The PDK used here is ASAP7 with modified .lib files: the timing, capacitance and power values were changed, while the .lef, .gds and wire RC files are unchanged. All results below are for the modified .lib, and differ from what the original PDK gives.

$ cat src/rtl/lbdr_reconf_issuer.sv
// Issues one LBDR reconfiguration strobe per accepted PE configuration, then
// waits for a granted header and a granted tail before committing the shadows.
module lbdr_reconf_issuer #(
  parameter logic [7:0]  Rxy_rst     = 8'd60,
  parameter logic [3:0]  Cx_rst      = 4'd15,
  parameter int unsigned TIMEOUT_CYC = 1024
) (
  input  logic       clk,
  input  logic       reset,
  input  logic       cfg_valid,
  input  logic [7:0] cfg_rxy,
  input  logic [3:0] cfg_cx,
  output logic       cfg_ready,
  input  logic [2:0] flit_type,
  input  logic       empty,
  input  logic       grant_N,
  input  logic       grant_E,
  input  logic       grant_W,
  input  logic       grant_S,
  input  logic       grant_L,
  input  logic       Faulty_C_N,
  input  logic       Faulty_C_E,
  input  logic       Faulty_C_W,
  input  logic       Faulty_C_S,
  output logic       Reconfig_command,
  output logic [7:0] Rxy_reconf_PE,
  output logic [3:0] Cx_reconf_PE,
  output logic       busy,
  output logic       done,
  output logic       timeout_err,
  output logic       fault_override,
  output logic [7:0] cur_rxy,
  output logic [3:0] cur_cx
);

  typedef enum logic [1:0] {S_IDLE, S_ISSUE, S_WAIT} state_e;

  localparam logic [15:0] CNT_LAST = 16'(TIMEOUT_CYC - 32'd1);

  state_e      state_q, state_d;
  logic        rdy_q;
  logic        rxy_ok_q, rxy_ok_d;
  logic        cx_ok_q, cx_ok_d;
  logic [3:0]  mask_q, mask_d;
  logic        fault_q, fault_d;
  logic [15:0] cnt_q, cnt_d;
  logic [7:0]  pe_rxy_q, pe_rxy_d;
  logic [3:0]  pe_cx_q, pe_cx_d;
  logic [7:0]  cur_rxy_q, cur_rxy_d;
  logic [3:0]  cur_cx_q, cur_cx_d;
  logic        done_c, timeout_c;

  logic [3:0] faults;
  logic       grants, hdr_ev, tail_ev;

  assign faults  = {Faulty_C_S, Faulty_C_W, Faulty_C_E, Faulty_C_N};
  assign grants  = grant_N | grant_E | grant_W | grant_S | grant_L;
  assign hdr_ev  = ~empty & grants & (flit_type == 3'b001);
  assign tail_ev = ~empty & grants & (flit_type == 3'b100);

  always_comb begin
    state_d   = state_q;
    rxy_ok_d  = rxy_ok_q;
    cx_ok_d   = cx_ok_q;
    mask_d    = mask_q;
    fault_d   = fault_q;
    cnt_d     = cnt_q;
    pe_rxy_d  = pe_rxy_q;
    pe_cx_d   = pe_cx_q;
    cur_rxy_d = cur_rxy_q;
    cur_cx_d  = cur_cx_q;
    done_c    = 1'b0;
    timeout_c = 1'b0;

    // Fault mask is tracked for the whole ISSUE/WAIT window, including the strobe cycle.
    if (state_q != S_IDLE && |faults) begin
      fault_d = 1'b1;
      mask_d  = faults;
    end

    unique case (state_q)
      S_IDLE: begin
        if (cfg_valid && rdy_q) begin
          pe_rxy_d = cfg_rxy;
          pe_cx_d  = cfg_cx;
          fault_d  = 1'b0;
          mask_d   = '0;
          rxy_ok_d = 1'b0;
          cx_ok_d  = 1'b0;
          cnt_d    = '0;
          state_d  = S_ISSUE;
        end
      end
      S_ISSUE: begin
        cnt_d   = '0;
        state_d = S_WAIT;
      end
      S_WAIT: begin
        rxy_ok_d = rxy_ok_q | hdr_ev;
        cx_ok_d  = cx_ok_q | tail_ev;
        cnt_d    = (cnt_q == 16'hFFFF) ? cnt_q : cnt_q + 16'd1;
        // Completion is evaluated on this cycle's events and wins over timeout.
        if (rxy_ok_d && cx_ok_d) begin
          cur_rxy_d = pe_rxy_q;
          cur_cx_d  = pe_cx_q & ~mask_d;
          done_c    = 1'b1;
          state_d   = S_IDLE;
        end else if (cnt_q == CNT_LAST) begin
          timeout_c = 1'b1;
          state_d   = S_IDLE;
        end
      end
      default: state_d = S_IDLE;
    endcase
  end

  always_ff @(posedge clk or posedge reset) begin
    if (reset) begin
      state_q   <= S_IDLE;
      rdy_q     <= 1'b0;
      rxy_ok_q  <= 1'b0;
      cx_ok_q   <= 1'b0;
      mask_q    <= '0;
      fault_q   <= 1'b0;
      cnt_q     <= '0;
      pe_rxy_q  <= Rxy_rst;
      pe_cx_q   <= Cx_rst;
      cur_rxy_q <= Rxy_rst;
      cur_cx_q  <= Cx_rst;
    end else begin
      state_q   <= state_d;
      rdy_q     <= 1'b1;
      rxy_ok_q  <= rxy_ok_d;
      cx_ok_q   <= cx_ok_d;
      mask_q    <= mask_d;
      fault_q   <= fault_d;
      cnt_q     <= cnt_d;
      pe_rxy_q  <= pe_rxy_d;
      pe_cx_q   <= pe_cx_d;
      cur_rxy_q <= cur_rxy_d;
      cur_cx_q  <= cur_cx_d;
    end
  end

  assign cfg_ready        = rdy_q & (state_q == S_IDLE);
  assign Reconfig_command = (state_q == S_ISSUE);
  assign busy             = (state_q != S_IDLE);
  assign done             = done_c;
  assign timeout_err      = timeout_c;
  assign fault_override   = fault_q;
  assign Rxy_reconf_PE    = pe_rxy_q;
  assign Cx_reconf_PE     = pe_cx_q;
  assign cur_rxy          = cur_rxy_q;
  assign cur_cx           = cur_cx_q;

endmodule

$ cat config.mk
export PLATFORM = asap7
export DESIGN_NAME = lbdr_reconf_issuer
export DESIGN_NICKNAME = d
export VERILOG_FILES = /design/src/rtl/lbdr_reconf_issuer.sv
export SDC_FILE = /design/constraint.sdc
export NUM_CORES = 1
export LEC_CHECK = 0
export ABC_AREA = 1
export ABC_CLOCK_PERIOD_IN_PS = 660
export BUFFER_PORTS_ARGS = -buffer_cell BUFx2_ASAP7_75t_R
export CORE_ASPECT_RATIO = 0.6
export CORE_MARGIN = 1.5
export CORE_UTILIZATION = 62
export CORNER = TC
export DETAILED_ROUTE_END_ITERATION = 16
export PLACE_DENSITY = 0.92
export SKIP_LAST_GASP = 1
export SYNTH_ARGS = -nofsm -noshare
export SYNTH_HDL_FRONTEND = slang
export SYNTH_SLANG_ARGS = --single-unit
export TC_NLDM_LIB_FILES = /design/modified/asap7sc7p5t_AO_RVT_TT_nldm_211120.lib /design/modified/asap7sc7p5t_INVBUF_RVT_TT_nldm_220122.lib /design/modified/asap7sc7p5t_OA_RVT_TT_nldm_211120.lib /design/modified/asap7sc7p5t_SIMPLE_RVT_TT_nldm_211120.lib /design/modified/asap7sc7p5t_SEQ_RVT_TT_nldm_220123.lib
$ cat constraint.sdc
# times in ps, capacitances in fF
create_clock -name clk -period 660 [get_ports clk]
set_clock_uncertainty 10 [all_clocks]
set_input_delay 165 -clock clk [delete_from_list [all_inputs] [get_ports clk]]
set_output_delay 165 -clock clk [all_outputs]
set_load 1 [all_outputs]
$ cat asap7_excerpts/config.mk
# From asap7/config.mk (excerpt)
# A value set with ?= is a default, which the design's own settings replace.
export DONT_USE_CELLS          = *x1p*_ASAP7* *xp*_ASAP7*
export DONT_USE_CELLS          += SDF* ICG*
export PLACE_DENSITY ?= 0.60
export MIN_ROUTING_LAYER       ?= M2
export MIN_CLK_ROUTING_LAYER   ?= M4
export MAX_ROUTING_LAYER       ?= M7
$ cat asap7_excerpts/tech.lef
# From asap7/lef/asap7_tech_1x_201209.lef (excerpt)
LAYER M1
  TYPE ROUTING ;
  DIRECTION VERTICAL ;
  PITCH 0.036 ;
  WIDTH 0.018 ;
END M1
LAYER M2
  TYPE ROUTING ;
  DIRECTION HORIZONTAL ;
  WIDTH 0.018 ;
  PITCH 0.045 0.036 ;
END M2
LAYER M3
  TYPE ROUTING ;
  DIRECTION VERTICAL ;
  PITCH 0.036 ;
  WIDTH 0.018 ;
END M3
LAYER M4
  TYPE ROUTING ;
  DIRECTION HORIZONTAL ;
  PITCH 0.048 ;
  WIDTH 0.024 ;
END M4
LAYER M5
  TYPE ROUTING ;
  DIRECTION VERTICAL ;
  PITCH 0.048 ;
  WIDTH 0.024 ;
END M5
LAYER M6
  TYPE ROUTING ;
  DIRECTION HORIZONTAL ;
  PITCH 0.064 ;
  WIDTH 0.032 ;
END M6
LAYER M7
  TYPE ROUTING ;
  DIRECTION VERTICAL ;
  PITCH 0.064 ;
  WIDTH 0.032 ;
  TYPE ROUTING ;
  DIRECTION VERTICAL ;
END M7
# From asap7/lef/asap7sc7p5t_28_R_1x_220121a.lef (excerpt)
SITE asap7sc7p5t
  CLASS CORE ;
  SIZE 0.054 BY 0.270 ;
END asap7sc7p5t
$ cat asap7_excerpts/setRC.tcl
# From asap7/setRC.tcl (excerpt)
# kohm/um and fF/um, for estimates until the routed wires are extracted.
set_layer_rc -layer M2 -resistance 4.62311E-02 -capacitance 1.84542E-01
set_layer_rc -layer M3 -resistance 3.63251E-02 -capacitance 1.53955E-01
set_layer_rc -layer M4 -resistance 2.03083E-02 -capacitance 1.89434E-01
set_layer_rc -layer M5 -resistance 1.93005E-02 -capacitance 1.71593E-01
set_layer_rc -layer M6 -resistance 1.18619E-02 -capacitance 1.76146E-01
set_layer_rc -layer M7 -resistance 1.25311E-02 -capacitance 1.47030E-01
set_wire_rc -signal -resistance 3.23151E-02 -capacitance 1.73323E-01
set_wire_rc -clock -resistance 5.13971E-02 -capacitance 1.44549E-01
$ cat asap7_excerpts/modified/cells.lib
/* Modified .lib (not the original ASAP7 values) */
/* Excerpt of the modified library that the flow read. Cells: for some kinds of gate, the type with
   the most instances after synthesis of the first run. Some cells of the worst setup path after
   layout of the first run are included. Delay tables are given for some arcs of that path, cut to
   the rows and columns near its slews and loads. The other tables are samples, cut to their first
   index points. Units and nominal conditions, the same in each file, are given once. Other cells,
   attributes and tables are omitted. */
/* /design/modified/asap7sc7p5t_AO_RVT_TT_nldm_211120.lib (modified) */
library (asap7sc7p5t_AO_RVT_TT_nldm_211120) {
  delay_model : table_lookup;
  capacitive_load_unit (1,ff);
  leakage_power_unit : "1pW";
  time_unit : "1ps";
  voltage_unit : "1V";
  input_threshold_pct_fall : 50;
  input_threshold_pct_rise : 50;
  nom_voltage : 0.7;
  output_threshold_pct_fall : 50;
  output_threshold_pct_rise : 50;
  slew_lower_threshold_pct_fall : 10;
  slew_lower_threshold_pct_rise : 10;
  slew_upper_threshold_pct_fall : 90;
  slew_upper_threshold_pct_rise : 90;
  lu_table_template (delay_template_7x7_x1) {
    variable_1 : input_net_transition;
    variable_2 : total_output_net_capacitance;
  }
  cell (AO21x1_ASAP7_75t_R) {
    area : 0.08748;
    leakage_power () {
      value : 226.893;
    }
    pin (Y) {
      direction : output;
      function : "(A1 * A2) + (B)";
      timing () {
        related_pin : "A1";
        timing_sense : positive_unate;
        timing_type : combinational;
        cell_rise (delay_template_7x7_x1) {
          index_1 ("5, 10");
          index_2 ("0.72, 1.44, 2.88");
          values ( \
            "21.877, 26.171, 33.9734", \
            "23.3307, 27.6225, 35.4179" \
          );
        }
      }
    }
    pin (A1) {
      direction : input;
      capacitance : 0.522663;
    }
    pin (A2) {
      direction : input;
      capacitance : 0.535819;
    }
    pin (B) {
      direction : input;
      capacitance : 0.536493;
    }
  }
}
/* /design/modified/asap7sc7p5t_INVBUF_RVT_TT_nldm_220122.lib (modified) */
library (asap7sc7p5t_INVBUF_RVT_TT_nldm_211120) {
  lu_table_template (delay_template_7x7_x1) {
    variable_1 : input_net_transition;
    variable_2 : total_output_net_capacitance;
  }
  power_lut_template (power_template_7x7_x1) {
    variable_1 : input_transition_time;
    variable_2 : total_output_net_capacitance;
  }
  cell (BUFx2_ASAP7_75t_R) {
    area : 0.0729;
    pin (Y) {
      direction : output;
      function : "A";
      timing () {
        related_pin : "A";
        timing_sense : positive_unate;
        timing_type : combinational;
        cell_fall (delay_template_7x7_x1) {
          index_1 ("20, 40");
          index_2 ("1.44, 2.88");
          values ( \
            "26.6944, 30.0374", \
            "33.9039, 37.4322" \
          );
        }
      }
    }
    pin (A) {
      direction : input;
      capacitance : 0.480851;
    }
  }
  cell (BUFx3_ASAP7_75t_R) {
    area : 0.08748;
    leakage_power () {
      value : 482.941;
    }
    pin (Y) {
      direction : output;
      function : "A";
    }
    pin (A) {
      direction : input;
      capacitance : 0.566631;
    }
  }
  cell (INVx1_ASAP7_75t_R) {
    area : 0.04374;
    leakage_power () {
      value : 70.0876;
    }
    pin (Y) {
      direction : output;
      function : "!A";
      internal_power () {
        related_pin : "A";
        rise_power (power_template_7x7_x1) {
          index_1 ("5, 10, 20");
          index_2 ("0.72, 1.44");
          values ( \
            "0.0838874, 0.0860823", \
            "0.0802035, 0.0822742", \
            "0.0789118, 0.0802208" \
          );
        }
      }
    }
    pin (A) {
      direction : input;
      capacitance : 0.657124;
    }
  }
  cell (INVx4_ASAP7_75t_R) {
    area : 0.08748;
    pin (Y) {
      direction : output;
      function : "!A";
      timing () {
        related_pin : "A";
        timing_sense : negative_unate;
        timing_type : combinational;
        cell_fall (delay_template_7x7_x1) {
          index_1 ("20, 40");
          index_2 ("2.88, 5.76");
          values ( \
            "9.68742, 13.0611", \
            "12.6876, 17.405" \
          );
        }
      }
    }
    pin (A) {
      direction : input;
      capacitance : 2.47664;
    }
  }
}
/* /design/modified/asap7sc7p5t_OA_RVT_TT_nldm_211120.lib (modified) */
library (asap7sc7p5t_OA_RVT_TT_nldm_211120) {
  lu_table_template (delay_template_7x7_x1) {
    variable_1 : input_net_transition;
    variable_2 : total_output_net_capacitance;
  }
  cell (OA21x2_ASAP7_75t_R) {
    area : 0.10206;
    leakage_power () {
      value : 273.846;
    }
    pin (Y) {
      direction : output;
      function : "(A1 * B) + (A2 * B)";
      timing () {
        related_pin : "A1";
        timing_sense : positive_unate;
        timing_type : combinational;
        cell_rise (delay_template_7x7_x1) {
          index_1 ("5, 10");
          index_2 ("1.44, 2.88, 5.76");
          values ( \
            "27.9764, 32.8679, 41.3578", \
            "29.9936, 34.8818, 43.3612" \
          );
        }
      }
    }
    pin (A1) {
      direction : input;
      capacitance : 0.393826;
    }
    pin (A2) {
      direction : input;
      capacitance : 0.415273;
    }
    pin (B) {
      direction : input;
      capacitance : 0.406584;
    }
  }
}
/* /design/modified/asap7sc7p5t_SIMPLE_RVT_TT_nldm_211120.lib (modified) */
library (asap7sc7p5t_SIMPLE_RVT_TT_nldm_211120) {
  lu_table_template (delay_template_7x7_x1) {
    variable_1 : input_net_transition;
    variable_2 : total_output_net_capacitance;
  }
  power_lut_template (power_template_7x7_x1) {
    variable_1 : input_transition_time;
    variable_2 : total_output_net_capacitance;
  }
  cell (AND4x1_ASAP7_75t_R) {
    area : 0.10206;
    leakage_power () {
      value : 184.256;
    }
    pin (Y) {
      direction : output;
      function : "(A * B * C * D)";
      timing () {
        related_pin : "A";
        timing_sense : positive_unate;
        timing_type : combinational;
        cell_rise (delay_template_7x7_x1) {
          index_1 ("5, 10");
          index_2 ("0.72, 1.44");
          values ( \
            "33.5486, 38.8033", \
            "34.9865, 40.2862" \
          );
        }
      }
    }
    pin (A) {
      direction : input;
      capacitance : 0.612459;
    }
    pin (B) {
      direction : input;
      capacitance : 0.569097;
    }
    pin (C) {
      direction : input;
      capacitance : 0.565783;
    }
    pin (D) {
      direction : input;
      capacitance : 0.584812;
    }
  }
  cell (NAND2x1_ASAP7_75t_R) {
    area : 0.08748;
    leakage_power () {
      value : 158.75;
    }
    pin (Y) {
      direction : output;
      function : "(!A) + (!B)";
      internal_power () {
        related_pin : "B";
        rise_power (power_template_7x7_x1) {
          index_1 ("5, 10, 20");
          index_2 ("0.72, 1.44, 2.88");
          values ( \
            "0.155116, 0.161286, 0.166284", \
            "0.149014, 0.153848, 0.15944", \
            "0.142977, 0.146655, 0.152227" \
          );
        }
      }
    }
    pin (A) {
      direction : input;
      capacitance : 0.940674;
    }
    pin (B) {
      direction : input;
      capacitance : 0.940814;
    }
  }
  cell (NAND3x2_ASAP7_75t_R) {
    area : 0.2916;
    pin (Y) {
      direction : output;
      function : "(!A) + (!B) + (!C)";
      timing () {
        related_pin : "A";
        timing_sense : negative_unate;
        timing_type : combinational;
        cell_rise (delay_template_7x7_x1) {
          index_1 ("5, 10, 20, 40, 80");
          index_2 ("2.88, 5.76, 11.52, 23.04");
          values ( \
            "9.90758, 14.4296, 23.2367, 40.4396", \
            "11.1732, 15.7372, 24.5559, 41.8346", \
            "13.7958, 18.3716, 27.2794, 44.6071", \
            "18.2878, 23.707, 32.5463, 50.0269", \
            "24.8555, 32.1577, 43.4434, 61.3589" \
          );
        }
      }
    }
    pin (A) {
      direction : input;
      capacitance : 2.51165;
    }
    pin (B) {
      direction : input;
      capacitance : 2.45515;
    }
    pin (C) {
      direction : input;
      capacitance : 2.26544;
    }
  }
  cell (NOR2x1_ASAP7_75t_R) {
    area : 0.08748;
    leakage_power () {
      value : 200.233;
    }
    pin (Y) {
      direction : output;
      function : "(!A * !B)";
    }
    pin (A) {
      direction : input;
      capacitance : 1.05143;
    }
    pin (B) {
      direction : input;
      capacitance : 1.06804;
    }
  }
  cell (NOR2x2_ASAP7_75t_R) {
    area : 0.1458;
    pin (Y) {
      direction : output;
      function : "(!A * !B)";
      timing () {
        related_pin : "A";
        timing_sense : negative_unate;
        timing_type : combinational;
        cell_fall (delay_template_7x7_x1) {
          index_1 ("80, 160");
          index_2 ("2.88, 5.76, 11.52");
          values ( \
            "34.5305, 44.5282, 59.9431", \
            "46.8787, 60.3418, 81.427" \
          );
        }
      }
    }
    pin (A) {
      direction : input;
      capacitance : 2.02733;
    }
    pin (B) {
      direction : input;
      capacitance : 2.15337;
    }
  }
  cell (OR3x1_ASAP7_75t_R) {
    area : 0.08748;
    leakage_power () {
      value : 119.532;
    }
    pin (Y) {
      direction : output;
      function : "(A) + (B) + (C)";
      timing () {
        related_pin : "A";
        timing_sense : positive_unate;
        timing_type : combinational;
        cell_rise (delay_template_7x7_x1) {
          index_1 ("5, 10");
          index_2 ("0.72, 1.44, 2.88");
          values ( \
            "13.0386, 16.0377, 21.7371", \
            "14.6808, 17.6742, 23.3826" \
          );
        }
      }
    }
    pin (A) {
      direction : input;
      capacitance : 0.621084;
    }
    pin (B) {
      direction : input;
      capacitance : 0.580715;
    }
    pin (C) {
      direction : input;
      capacitance : 0.581015;
    }
  }
  cell (TIEHIx1_ASAP7_75t_R) {
    area : 0.04374;
    leakage_power () {
      value : 1.68352;
    }
    pin (H) {
      direction : output;
      function : "1";
    }
  }
  cell (XOR2x2_ASAP7_75t_R) {
    area : 0.16038;
    leakage_power () {
      value : 507.305;
    }
    pin (Y) {
      direction : output;
      function : "(A * !B) + (!A * B)";
      timing () {
        related_pin : "A";
        timing_sense : positive_unate;
        timing_type : combinational;
        when : "!B";
        cell_rise (delay_template_7x7_x1) {
          index_1 ("5, 10");
          index_2 ("1.44, 2.88, 5.76");
          values ( \
            "22.8453, 26.7198, 33.36", \
            "24.0417, 27.9135, 34.5536" \
          );
        }
      }
    }
    pin (A) {
      direction : input;
      capacitance : 0.644586;
    }
    pin (B) {
      direction : input;
      capacitance : 0.680422;
    }
  }
}
/* /design/modified/asap7sc7p5t_SEQ_RVT_TT_nldm_220123.lib (modified) */
library (asap7sc7p5t_SEQ_RVT_TT_nldm_220123) {
  lu_table_template (delay_template_7x7) {
    variable_1 : input_net_transition;
    variable_2 : total_output_net_capacitance;
  }
  power_lut_template (passive_power_template_7x1) {
    variable_1 : input_transition_time;
  }
  cell (DFFASRHQNx1_ASAP7_75t_R) {
    area : 0.37908;
    leakage_power () {
      value : 366.465;
    }
    pin (QN) {
      direction : output;
      function : "IQN";
      timing () {
        related_pin : "CLK";
        timing_sense : non_unate;
        timing_type : rising_edge;
        cell_rise (delay_template_7x7) {
          index_1 ("20, 40, 80");
          index_2 ("2.88, 5.76");
          values ( \
            "100.935, 121.244", \
            "108.962, 129.276", \
            "120.342, 140.656" \
          );
        }
      }
    }
    pin (CLK) {
      direction : input;
      capacitance : 0.425867;
      internal_power () {
        when : "(!D * !RESETN * !SETN * !QN)";
        rise_power (passive_power_template_7x1) {
          index_1 ("5, 10");
          values ( \
            "0.216281, 0.213927" \
          );
        }
      }
    }
    pin (D) {
      direction : input;
      capacitance : 0.516745;
    }
    pin (RESETN) {
      direction : input;
      capacitance : 0.680607;
    }
    pin (SETN) {
      direction : input;
      capacitance : 0.993094;
    }
    ff (IQN,IQNN) {
      clear : "!SETN";
      clocked_on : "CLK";
      next_state : "!D";
      preset : "!RESETN";
    }
  }
}
(results with the modified .lib)
# Use of the excerpt's cells after synthesis of the first run
synth_cells_by_type:
  columns: ["lib_cell", "n", "total_area_um2"]
  rows:
  - ["NAND2x1", 94, 8.223]
  - ["INVx1", 68, 2.974]
  - ["DFFASRHQNx1", 50, 18.954]
  - ["BUFx3", 17, 1.487]
  - ["OA21x2", 13, 1.327]
  - ["NOR2x1", 12, 1.050]
  - ["NAND3x2", 11, 3.208]
  - ["XOR2x2", 7, 1.123]
  - ["AO21x1", 6, 0.525]
  - ["OR3x1", 4, 0.350]
  - ["BUFx2", 3, 0.219]
  - ["NOR2x2", 2, 0.292]
  - ["AND4x1", 1, 0.102]
  - ["INVx4", 1, 0.087]
  - ["TIEHIx1", 1, 0.044]
  - ["other types (12)", 57, 8.209]
  - ["total", 347, 48.172]

# Cell delays on the worst setup path of the routed design of the first run
# With extracted wires. A load is pins plus wire; the timer also models wire resistance, so a delay can differ from the table's value at that load.
layout_launch:
  path_type: "register to output"
  launch_clock_arrival_ps: 66.2
layout_path_arcs:
  columns: ["lib_cell", "arc", "edges", "wire_delay_in_ps", "input_transition_ps", "load_cap_fF", "arc_delay_ps", "out_arrival_ps"]
  rows:
  - ["DFFASRHQNx1", "CLK->QN", "rise->rise", 0.0, 32.7, 4.91, 120.1, 186.3]
  - ["NOR2x2", "A->Y", "rise->fall", 0.6, 84.4, 6.16, 46.2, 233.0]
  - ["NAND3x2", "A->Y", "fall->rise", 0.8, 50.5, 5.66, 25.4, 259.2]
  - ["INVx4", "A->Y", "rise->fall", 0.8, 30.9, 3.54, 12.2, 272.2]
  - ["NAND3x2", "A->Y", "fall->rise", 0.2, 13.6, 7.88, 19.0, 291.4]
  - ["INVx6", "A->Y", "rise->fall", 1.8, 39.0, 7.66, 15.9, 309.1]
  - ["NAND3x1", "A->Y", "fall->rise", 0.3, 18.9, 2.60, 16.6, 326.1]
  - ["NOR3x1", "C->Y", "rise->fall", 0.4, 26.7, 0.66, 21.9, 348.4]
  - ["BUFx2", "A->Y", "fall->fall", 0.1, 28.6, 1.38, 29.6, 378.1]
layout_path_end:
  arrival_ps: 378.3
  t_required_ps: 485.0
  path_slack_ps: 106.7

(results with the modified .lib)
==> results of run 1 <==
==> power groups by stage <==
stage / Combinational [W] / Sequential [W] / Clock, W
after floorplan: 0.000158 / 0.000117 / 0
after global placement: 0.000173 / 0.000119 / 0
after detailed placement: 0.000176 / 0.000119 / 0
after CTS: 0.000177 / 0.000117 / 0.0000411
after global routing: 0.000185 / 0.000119 / 0.0000439
final: 0.000175 / 0.000117 / 0.0000408
==> worst max-delay path: stages, from the launching register on <==
cell and delay, ps:
DFFASRHQNx1 120, NOR2x2 46, NAND3x2 25, INVx4 12, NAND3x2 19, INVx6 16
NAND3x1 17, NOR3x1 22, BUFx2 30
==> registers in the layout (all words and copies together), names as in the netlist <==
signal          count
Rxy_reconf_PE       8
state_q             2
fault_override      1
cx_ok_q             1
rdy_q               1
cur_rxy             8
rxy_ok_q            1
cnt_q              16
cur_cx              4
mask_q              4
Cx_reconf_PE        4
==> logic make-up after synthesis <==
family	after synthesis	share of synthesized area
AOI/OAI and AO/OA	30	0.0669
and+or+nand+nor	160	0.393
buffers and inverters	99	0.123
xor gates and xnor gates	7	0.0233
other	1	0.000908
DFF	50	0.393
==> synthesized netlist by cell type <==
master,count
INVx4,1
INVx1,68
DFFASRHQNx1,50
BUFx6f,1
OR4x1,1
NOR3x1,1
AOI21x1,2
AO21x1,6
INVx6,1
OAI21x1,6
AND4x1,1
BUFx3,17
NAND3x2,11
INVx3,1
NOR2x2,2
NOR2x1,12
OA21x2,13
AOI22x1,3
OR3x1,4
TIEHIx1,1
BUFx12f,2
NAND3x1,32
BUFx2,3
NAND2x1,94
INVx2,5
XOR2x2,7
NAND2x2,2
==> how the worst min path moves through the flow <==
stage,from,endpoint
after global routing,fault_override,fault_override
after global placement,fault_override,fault_override
after floorplan,fault_override,fault_override
after CTS,fault_override,fault_override
final,fault_override,fault_override
after detailed placement,fault_override,fault_override
==> layout make-up <==
type,instances,area share
inverter,76,0.0652
sequential,50,0.347
clock inverter,3,0.00428
timing repair buffer,60,0.0810
tap,48,0.0257
clock buffer,5,0.00935
tie,51,0.0409
multi-input combinational,197,0.426
==> layout by cell type (no fill, tap or decap) <==
cell type	synthesis	final
NOR2x1	12	12
OR3x1	4	4
NAND3x2	11	11
NAND2x1	94	94
INVx1	68	67
OAI21x1	6	6
BUFx3	17	3
INVx2	5	6
OA21x2	13	13
BUFx4	0	5
NOR3x1	1	1
INVx3	1	3
AOI21x1	2	2
DFFASRHQNx1	50	50
XOR2x2	7	7
TIEHIx1	1	51
OR4x1	1	1
AOI22x1	3	3
INVx6	1	1
AND4x1	1	1
NOR2x2	2	2
AO21x1	6	6
INVx4	1	2
NAND3x1	32	32
NAND2x2	2	2
BUFx2	3	57
==> metrics by stage <==
step,total power (W),cell area [um^2],utilization,hold WS [ps],worst slack [ps]
after floorplan,0.000275,50.4,-,67.5,170
after global placement,0.000292,53.8,0.732,71.1,132
after detailed placement,0.000295,53.8,0.732,70.6,127
after CTS,0.000335,54.6,0.742,69.7,106
after global routing,0.000348,54.6,0.742,71.9,90.9
final,0.000333,54.6,0.742,69.3,107
==> metal layers <==
metal | global-route usage | wire, um
M7 | 0 | 0
M5 | 0.0131 | 19
M4 | 0.0328 | 84
M3 | 0.134 | 379
M2 | 0.166 | 308
M6 | 0 | 0
==> results.md, run 1 <==
- DR vias: 3,010
- Register area: 19.0 um^2
- HPWL after detailed placement: 613 um
- Yosys warnings: 1
- DRT Pass-1 Iters: 3
- Int Pwr: 0.000168 W
- Share of layout cells above drive strength 1: 0.253
- Drt first-iter violations: 30
- GR Util All Layers: 0.0706
- Sequential-to-total area share from yosys stat: 0.393
- Worst reg-to-reg setup slack: 302 ps
- IO buf count: 57
- Sw Pwr: 0.000164 W
- VDD IR max: 2.22 mV
- Final Cycle Share: 0.838
- Synth top area share: 0.393
- Sw frac: 0.494
- HP Class: reg -> reg
- Quantity of hold-fixing buffers added after cts: 0
- Critical Path AT: 378 ps
- FILL cells: 364
- Multi-input logic area: 23.3 um^2
- CTS tree: built
- CTS Buf Count: 5
- CP endpoint: timeout_err
- Core area: 73.5 um^2
- Worst Path Required: 485 ps
- Setup TNS: 0 ps
- Rows: 24
- Post-Syn Area per Cell: 0.139 um^2
- Yosys top cell by area: DFFASRHQNx1
- Max Cap Viol: 0
- Combinational power share: 0.526
- Final min period: 553 ps
- Num ports: 58
- Largest net degree at the start of global routing: 51
- Setup crit end kind: output port
- Kind of critical path: reg -> out
- Power Dens Cells: 6100 mW/mm^2
- DR vias/cell: 6.14
- Post-synth cell types: 27
- Post-Syn Area: 48.2 um^2
- Final nets: 469
- F_max: 1810 MHz
- Worst-path clk slew: 33 ps
- Placed cells: 482
- Mapped Cells: 347
- Fin. max-slew vios: 0
- GRT Residual Overflow: 0
- Hold depth: 1
- Area contributors post-synth: DFFASRHQNx1 39%, NAND2x1 17%, NAND3x1 11%, NAND3x2 6.7%, INVx1 6.2%
- Die ar.: 141 um^2
- R2R cell count: 9
- Clock power share: 0.123
- Non-Filler Instances: 490
- Drt wl/cell: 1.61 um
- Flip-flop and latch count after synthesis: 50
- Worst-skew pair later-pin latency: 66 ps
- Endpoints failing setup: 0
- Clock sinks: 50
- CTS resizes: 0
- GPL Wtd Cong: 0.523
- Critical Path Start: cnt_q[0]
- Vias in the first global route: 2,834
- Detail Route Antenna Nets: 0
- Worst rel slew slack: 0.276
- ANT cells: 0
- RSZ-0062 raised after global routing: false
- Status: complete, no violations
- Die width: 14.4 um
- R2R Path End: cnt_q[3]
- Area Growth Syn to Fin: 13.3%
- Worst slew pin tran: 232 ps
- R2R Path Start: cnt_q[0]
- Cell leakage power: 59.9 nW
- Chip height: 9.83 um
- Hold Vio Cnt, Final: 0
- First-pass GRT wire length: 1320 um
- Clock Path Buffers: 2
- Htree depth: 2
- Final wirelength: 791 um
- Residual DRC count: 0
- Setup crit start kind: flip-flop
- Critical Path Fanout Max: 5
- Postcts setup bufs: 0
- Clock Tree Root: BUFx4
- Reg power frac: 0.351
- Initial Util: 0.656
(Power assumes the default switching activity.)
==> run 2, diff against run 1 <==
Settings changed: ABC_AREA 1 to 0, ABC_CLOCK_PERIOD_IN_PS 660 to 490, CORE_UTILIZATION 62 to 51, PLACE_DENSITY 0.92 to 0.83.
Clock period 660 ps to 490 ps, I/O delays scaled along.
(results with the modified .lib)
==> results.md, run 2 <==
- DR WL M3: 346 um (-8.7%)
- Share of layout cells above drive strength 1: 0.376 (+0.123)
- Kind of critical path: reg -> out
- Top cells by count, synth: 50 x DFFASRHQNx1, 44 x INVx1, 36 x OA21x2
- Simple-Gate Fraction of Synth Area: 0.172 (-0.220)
- Setup crit start kind: flip-flop
- Worst rel slew slack: 0.416 (+0.140)
- Placed cells: 412 (-15%)
- Setup TNS: 0 ps (unchanged)
- Post-synthesis xor/xnor area fraction: 0 (-0.0233)
- CTS tree: built
- Yosys top cell by area: DFFASRHQNx1
- Post-Syn Area: 40.1 um^2 (-17%)
- Hold Vio Cnt, Final: 0 (unchanged)
- Ys flop type: DFFASRHQNx1
- Final nets: 403 (-14%)
- Worst-skew pair later-pin latency: 64 ps (-3 ps)
- Largest family of logic cells by synthesized area: compound AO/OA/AOI/OAI gates
- F_max: 2120 MHz
- Final Cycle Share: 0.964
- GR Util All Layers: 0.0686 (-0.00204)
- Clock Path Buffers: 2 (unchanged)
- M4 wire length: 89 um (+6.0%)
- DR vias/cell: 6.62 (+7.8%)
- Post-Syn Area per Cell: 0.138 um^2 (-0.68%)
- Share of flip-flops with an asynchronous set or reset: 1.00 (unchanged)
- DRT Pass-1 Iters: 4 (+1)
- Endpoints failing setup: 0 (unchanged)
- Mapped Cells: 291 (-16%)
- DR vias: 2,815 (-6.5%)
- Worst Path Required: 358 ps (-128 ps)
- RSZ-0062 raised after global routing: false
- Critical Path AT: 340 ps (-38 ps)
- Htree depth: 2 (unchanged)
- Die ar.: 143 um^2 (+0.93%)
- VDD IR max: 2.09 mV (-5.7%)
- GPL Wtd Cong: 0.528 (+0.88%)
- Clock sinks: 50 (unchanged)
- Area Growth Syn to Fin: 14.5%
- Max Cap Viol: 0 (unchanged)
- Detail Route Antenna Nets: 0 (unchanged)
- Post-synth cell types: 31 (+15%)
- Worst-path clk slew: 27 ps (-6 ps)
- Setup crit end kind: output port
- Initial Util: 0.522 (-0.134)
- Cell with the most instances after synthesis: DFFASRHQNx1
- Chip height: 9.87 um (+0.44%)
- Top reg by flops: cnt_q
- ANT cells: 0 (unchanged)
- Highest routing layer actually used: M5
- Die width: 14.5 um (+0.49%)
- Most common cell after layout, fill and taps aside: BUFx2
- Most frequent cells in the layout: 59 x BUFx2, 51 x TIEHIx1, 50 x DFFASRHQNx1
- Worst slew pin tran: 187 ps (-44.6 ps)
- Vias in the first global route: 2,460 (-13%)
- Synth top area share: 0.472 (+0.0789)
- First-pass GRT wire length: 1260 um (-5.1%)
- Status: complete, no violations
- Flip-flop and latch count after synthesis: 50 (unchanged)
- Power Dens Cells: 8750 mW/mm^2 (+43%)
- GRT Residual Overflow: 0 (unchanged)
- Core area: 76.9 um^2 (+4.7%)
- Drt wl/cell: 1.84 um (+14%)
- Final wirelength: 783 um (-1.0%)
- Adder-Cell Fraction of Synth Area: 0 (unchanged)
- Compound-Gate Fraction of Synth Area: 0.213 (+0.146)
- HPWL after detailed placement: 603 um (-1.7%)
- M2 wire length: 313 um (+1.6%)
- Rows: 25 (+4.2%)
- Largest net degree at the start of global routing: 39 (-24%)
- Num ports: 58 (unchanged)
- Quantity of hold-fixing buffers added after cts: 0 (unchanged)
- Area contributors post-synth: DFFASRHQNx1 47%, OA21x2 9.2%, BUFx2 5.6%, OAI21x1 4.9%, INVx1 4.8%
- Non-Filler Instances: 425 (-13%)
- Clock Tree Root: BUFx4
- Critical Path Fanout Max: 8 (+3)
- HP Class: in -> async
- CTS Buf Count: 5 (unchanged)
- R2R cell count: 6 (-3)
- Cell leakage power: 54.3 nW (-9.3%)
- Sequential-to-total area share from yosys stat: 0.472 (+0.0789)
- Yosys warnings: 1 (unchanged)
- Drt first-iter violations: 69 (+130%)
- IO buf count: 57 (unchanged)
- Final min period: 473 ps
- Number of flip-flops under the largest register name: 16 (unchanged)
- Total Power: 0.000402 W (+21%)
- Residual DRC count: 0 (unchanged)
- Fin. max-slew vios: 0 (unchanged)
-- run 2: changes by cell type after synthesis, sizes merged, moves of 9 or more --
cell	before	now
OAI21	6	17
NAND2	96	17
NAND3	43	0
OA21	13	36
AO21	6	15
OR2	0	17
INV	76	45
BUF	23	41
-- run 2: cell families after synthesis --
group,count (synthesis)
other cells,1
compound gates,80
buf+inv,86
flops,50
simple gates,74
-- run 2: metrics by stage --
| step | utilization | setup WS [ps] | area [um^2] | hold WS [ps] |
|---|---|---|---|---|
| global route | 0.598 | 4.90 | 46.0 | 60.9 |
| detailed placement | 0.581 | 19.8 | 44.7 | 69.3 |
| CTS | 0.592 | 5.05 | 45.5 | 61.8 |
| global placement | 0.581 | 20.7 | 44.7 | 67.3 |
| finish | 0.598 | 17.5 | 46.0 | 62.9 |
| floorplan | - | 56.7 | 42.3 | 64.5 |
-- run 2: power breakdown --
part	total [W]	leakage [nW]	internal (W)	switching (W)
Combinational	0.000199	42.1	0.0000936	0.000105
Clock	0.0000506	1.73	0.0000169	0.0000337
Sequential	0.000152	10.4	0.000130	0.0000226
-- run 2: cell type report --
class | count | area, um^2
tap | 50 | 1.46
fill | 423 | 31.0
timing repair buffer | 68 | 5.12
multi-input combinational | 154 | 15.5
clock buffer | 7 | 0.656
sequential | 50 | 19.0
inverter | 45 | 2.01
tie | 51 | 2.23
-- run 2: worst max-delay path: stages (launching register included) --
cell and delay (ps):
DFFASRHQNx1 108, OR5x1 53, OR2x2 39, NOR2x2 20, AND3x1 32, BUFx2 22
-- run 2: final timing paths --
check,startpoint,to,slack (ps)
max,cnt_q[5],timeout_err,17
min,reset,cnt_q[3],63
max reg2reg,state_q[1],cnt_q[7],74
min reg2reg,mask_q[0],mask_q[0],67
max in group asynchronous,reset,fault_override,280
min in group clk,Faulty_C_N,mask_q[0],64
-- run 2: layer usage --
layer	GRT usage	up-vias
M6	0	0
M7	0	-
M1	-	1045
M3	0.121	220
M5	0.0242	0
M2	0.171	1505
M4	0.0216	45
-- run 2: timing repair --
item	4_1_cts	5_1_grt
resized for setup	0	1
setup buffers	2	4
pin swaps	0	1
setup endpoints to repair	1	1
==> run 3, diff against run 2 <==
Settings changed: ABC_CLOCK_PERIOD_IN_PS 490 to 440, CORE_UTILIZATION 51 to 56, PLACE_DENSITY 0.83 to unset, PLACE_DENSITY_LB_ADDON set to 0.2.
Clock period 490 ps to 440 ps, I/O delays scaled along.
(results with the modified .lib)
==> results.md, run 3 (synthesis gave the netlist of run 2 again) <==
- Status: finished with violations
- Failing checks: setup timing
- Area Growth Syn to Fin: 18.4%
- Worst reg-to-reg setup slack: 42 ps (-32 ps)
- DR WL M3: 352 um (+1.7%)
- F_max: 2240 MHz
- Worst-skew pair later-pin latency: 65 ps (about the same)
- Die ar.: 133 um^2 (-6.7%)
- Endpoints failing setup: 1 (+1)
- Clock power share: 0.132 (+0.006)
- DP Area: 45.3 um^2 (+1.3%)
- FILL cells: 379 (-10%)
- IO buf count: 57 (unchanged)
- Final nets: 419 (+4.0%)
- Core area: 67.7 um^2 (-12%)
- Worst slew pin tran: 194 ps (+7.03 ps)
- Total Power: 0.000462 W (+15%)
- CP endpoint: timeout_err
- GRT Residual Overflow: 0 (unchanged)
- Combinational power share: 0.505 (+0.010)
- R2R Path Start: cx_ok_q
- Cell leakage power: 62.2 nW (+15%)
- Most common cell after layout, fill and taps aside: BUFx2
- Worst rel slew slack: 0.394 (-0.0220)
- Vias in the first global route: 2,533 (+3.0%)
- M2 wire length: 306 um (-2.2%)
- Kind of critical path: in -> out
- R2R cell count: 10 (+4)
- Reg power frac: 0.363 (-0.016)
- M4 wire length: 102 um (+15%)
- Placed cells: 416 (+0.97%)
- Setup crit end kind: output port
- DRT Pass-1 Iters: 3 (-1)
- GR Util All Layers: 0.0717 (+0.00312)
- R2R Path End: cur_cx[2]
- Initial Util: 0.592 (+0.0706)
- VDD IR max: 5.43 mV (+160%)
- Top reg by flops: cnt_q
- Drt first-iter violations: 71 (+2.9%)
- Die width: 13.9 um (-3.6%)
- DR vias: 2,893 (+2.8%)
- Worst-path clk slew: 30 ps (+3 ps)
- Clock Path Buffers: 2 (unchanged)
- Critical Path Start: grant_L
- Critical Path AT: 327 ps (-13 ps)
- GPL Wtd Cong: 0.520 (-1.6%)
- First-pass GRT wire length: 1220 um (-2.6%)
- Chip height: 9.56 um (-3.2%)
- Int Pwr: 0.000276 W (+15%)
- ANT cells: 0 (unchanged)
- Share of layout cells above drive strength 1: 0.403 (+0.0271)
- Most frequent cells in the layout: 56 x BUFx2, 51 x TIEHIx1, 50 x DFFASRHQNx1
- HP Class: in -> reg
- Residual DRC count: 0 (unchanged)
- Rows: 23 (-8.0%)
- Clock sinks: 50 (unchanged)
- HPWL after detailed placement: 581 um (-3.5%)
- Multi-input logic area: 15.6 um^2 (+0.56%)
- Final min period: 447 ps
- Final instance area: 47.5 um^2 (+3.4%)
- Number of flip-flops under the largest register name: 16 (unchanged)
- Final Cycle Share: 1.02
- Num ports: 58 (unchanged)
- Worst Path Required: 320 ps (-37 ps)
- Register area: 19.0 um^2 (unchanged)
- Setup crit start kind: input port
- Non-Filler Instances: 438 (+3.1%)
- Htree depth: 2 (unchanged)
- DR vias/cell: 6.61 (-0.28%)
- CTS tree: built
- Setup ws final: -7.41 ps (-24.9 ps)
- Drt wl/cell: 1.78 um (-3.2%)
- Post-Route Utilization: 0.701 (+0.104)
- Sw frac: 0.402 (about the same)
- RSZ-0062 raised after global routing: true
- Fin. max-slew vios: 0 (unchanged)
- Clock Tree Root: BUFx4
- Hold Vio Cnt, Final: 0 (unchanged)
- Place WS: -10.8 ps (-30.5 ps)
- Critical Path Fanout Max: 4 (-4)
- Highest routing layer actually used: M5
- CTS Buf Count: 5 (unchanged)
- Max Cap Viol: 0 (unchanged)
- Detail Route Antenna Nets: 0 (unchanged)
- Final wirelength: 781 um (-0.26%)
- Sw Pwr: 0.000186 W (+15%)
- Largest net degree at the start of global routing: 42 (+7.7%)
- Power Dens Cells: 9720 mW/mm^2 (+11%)
==> run 3: cell count changes in the layout (fill, tap and decap cells not counted) <==
cell and change:
BUFx2 -3, BUFx3 +17, BUFx4f +1, BUFx6f +1, INVx2 +1, OR2x2 -1, OR2x6 +1
==> run 3: routing by layer <==
layer / track usage / up-vias
M4: 0.0299 / 34
M6: 0 / 0
M1: - / 1078
M7: 0 / -
M3: 0.133 / 214
M2: 0.171 / 1567
M5: 0.0179 / 0
==> run 3: area by class of cell <==
type                       instances  area share
clock buffer                       7      0.0147
tie                               51      0.0469
clock inverter                     1     0.00123
timing repair buffer              84       0.139
tap                               46      0.0282
inverter                          45      0.0423
sequential                        50       0.399
multi-input combinational        154       0.329
==> run 3: per-stage QoR <==
| step | setup TNS (ps) | hold WS [ps] |
|---|---|---|
| 6_report | -7.41 | 49.2 |
| 2_1_floorplan | 0 | 64.5 |
| 5_1_grt | -16.3 | 48.9 |
| 4_1_cts | -8.16 | 49.1 |
| 3_5_place_dp | -13.2 | 67.4 |
| 3_3_place_gp | -7.38 | 66.9 |
==> run 3: repair_timing <==
action | CTS | global route
setup buffers | 6 | 8
gates resized for setup | 5 | 0
gates cloned | 0 | 0
hold buffers | 0 | 0
pin swaps | 6 | 3
endpoints found under the setup margin | 2 | 2
==> run 3: power by group through the flow <==
stage	combinational [W]	clock (W)	sequential (W)
after global routing	0.000246	0.0000641	0.000170
final	0.000233	0.0000608	0.000168
after floorplan	0.000194	0	0.000170
after detailed placement	0.000225	0	0.000173
after global placement	0.000222	0	0.000173
after CTS	0.000232	0.0000607	0.000168
==> run 3: worst min path at each step <==
stage	from	end	slack [ps]	cells past startpoint
3_3_place_gp	mask_q[0]	mask_q[0]	67	1
2_1_floorplan	mask_q[0]	mask_q[0]	64	1
6_report	Faulty_C_W	mask_q[2]	49	3
5_1_grt	Faulty_C_N	mask_q[0]	49	3
4_1_cts	Faulty_C_W	mask_q[2]	49	3
3_5_place_dp	mask_q[0]	mask_q[0]	67	1
==> run 3: worst max-delay path: stages <==
cell and delay (ps):
BUFx2 17, OR5x1 55, AND5x1 35, OR3x1 35
NOR2x1 19, AND3x1 34, BUFx3 21
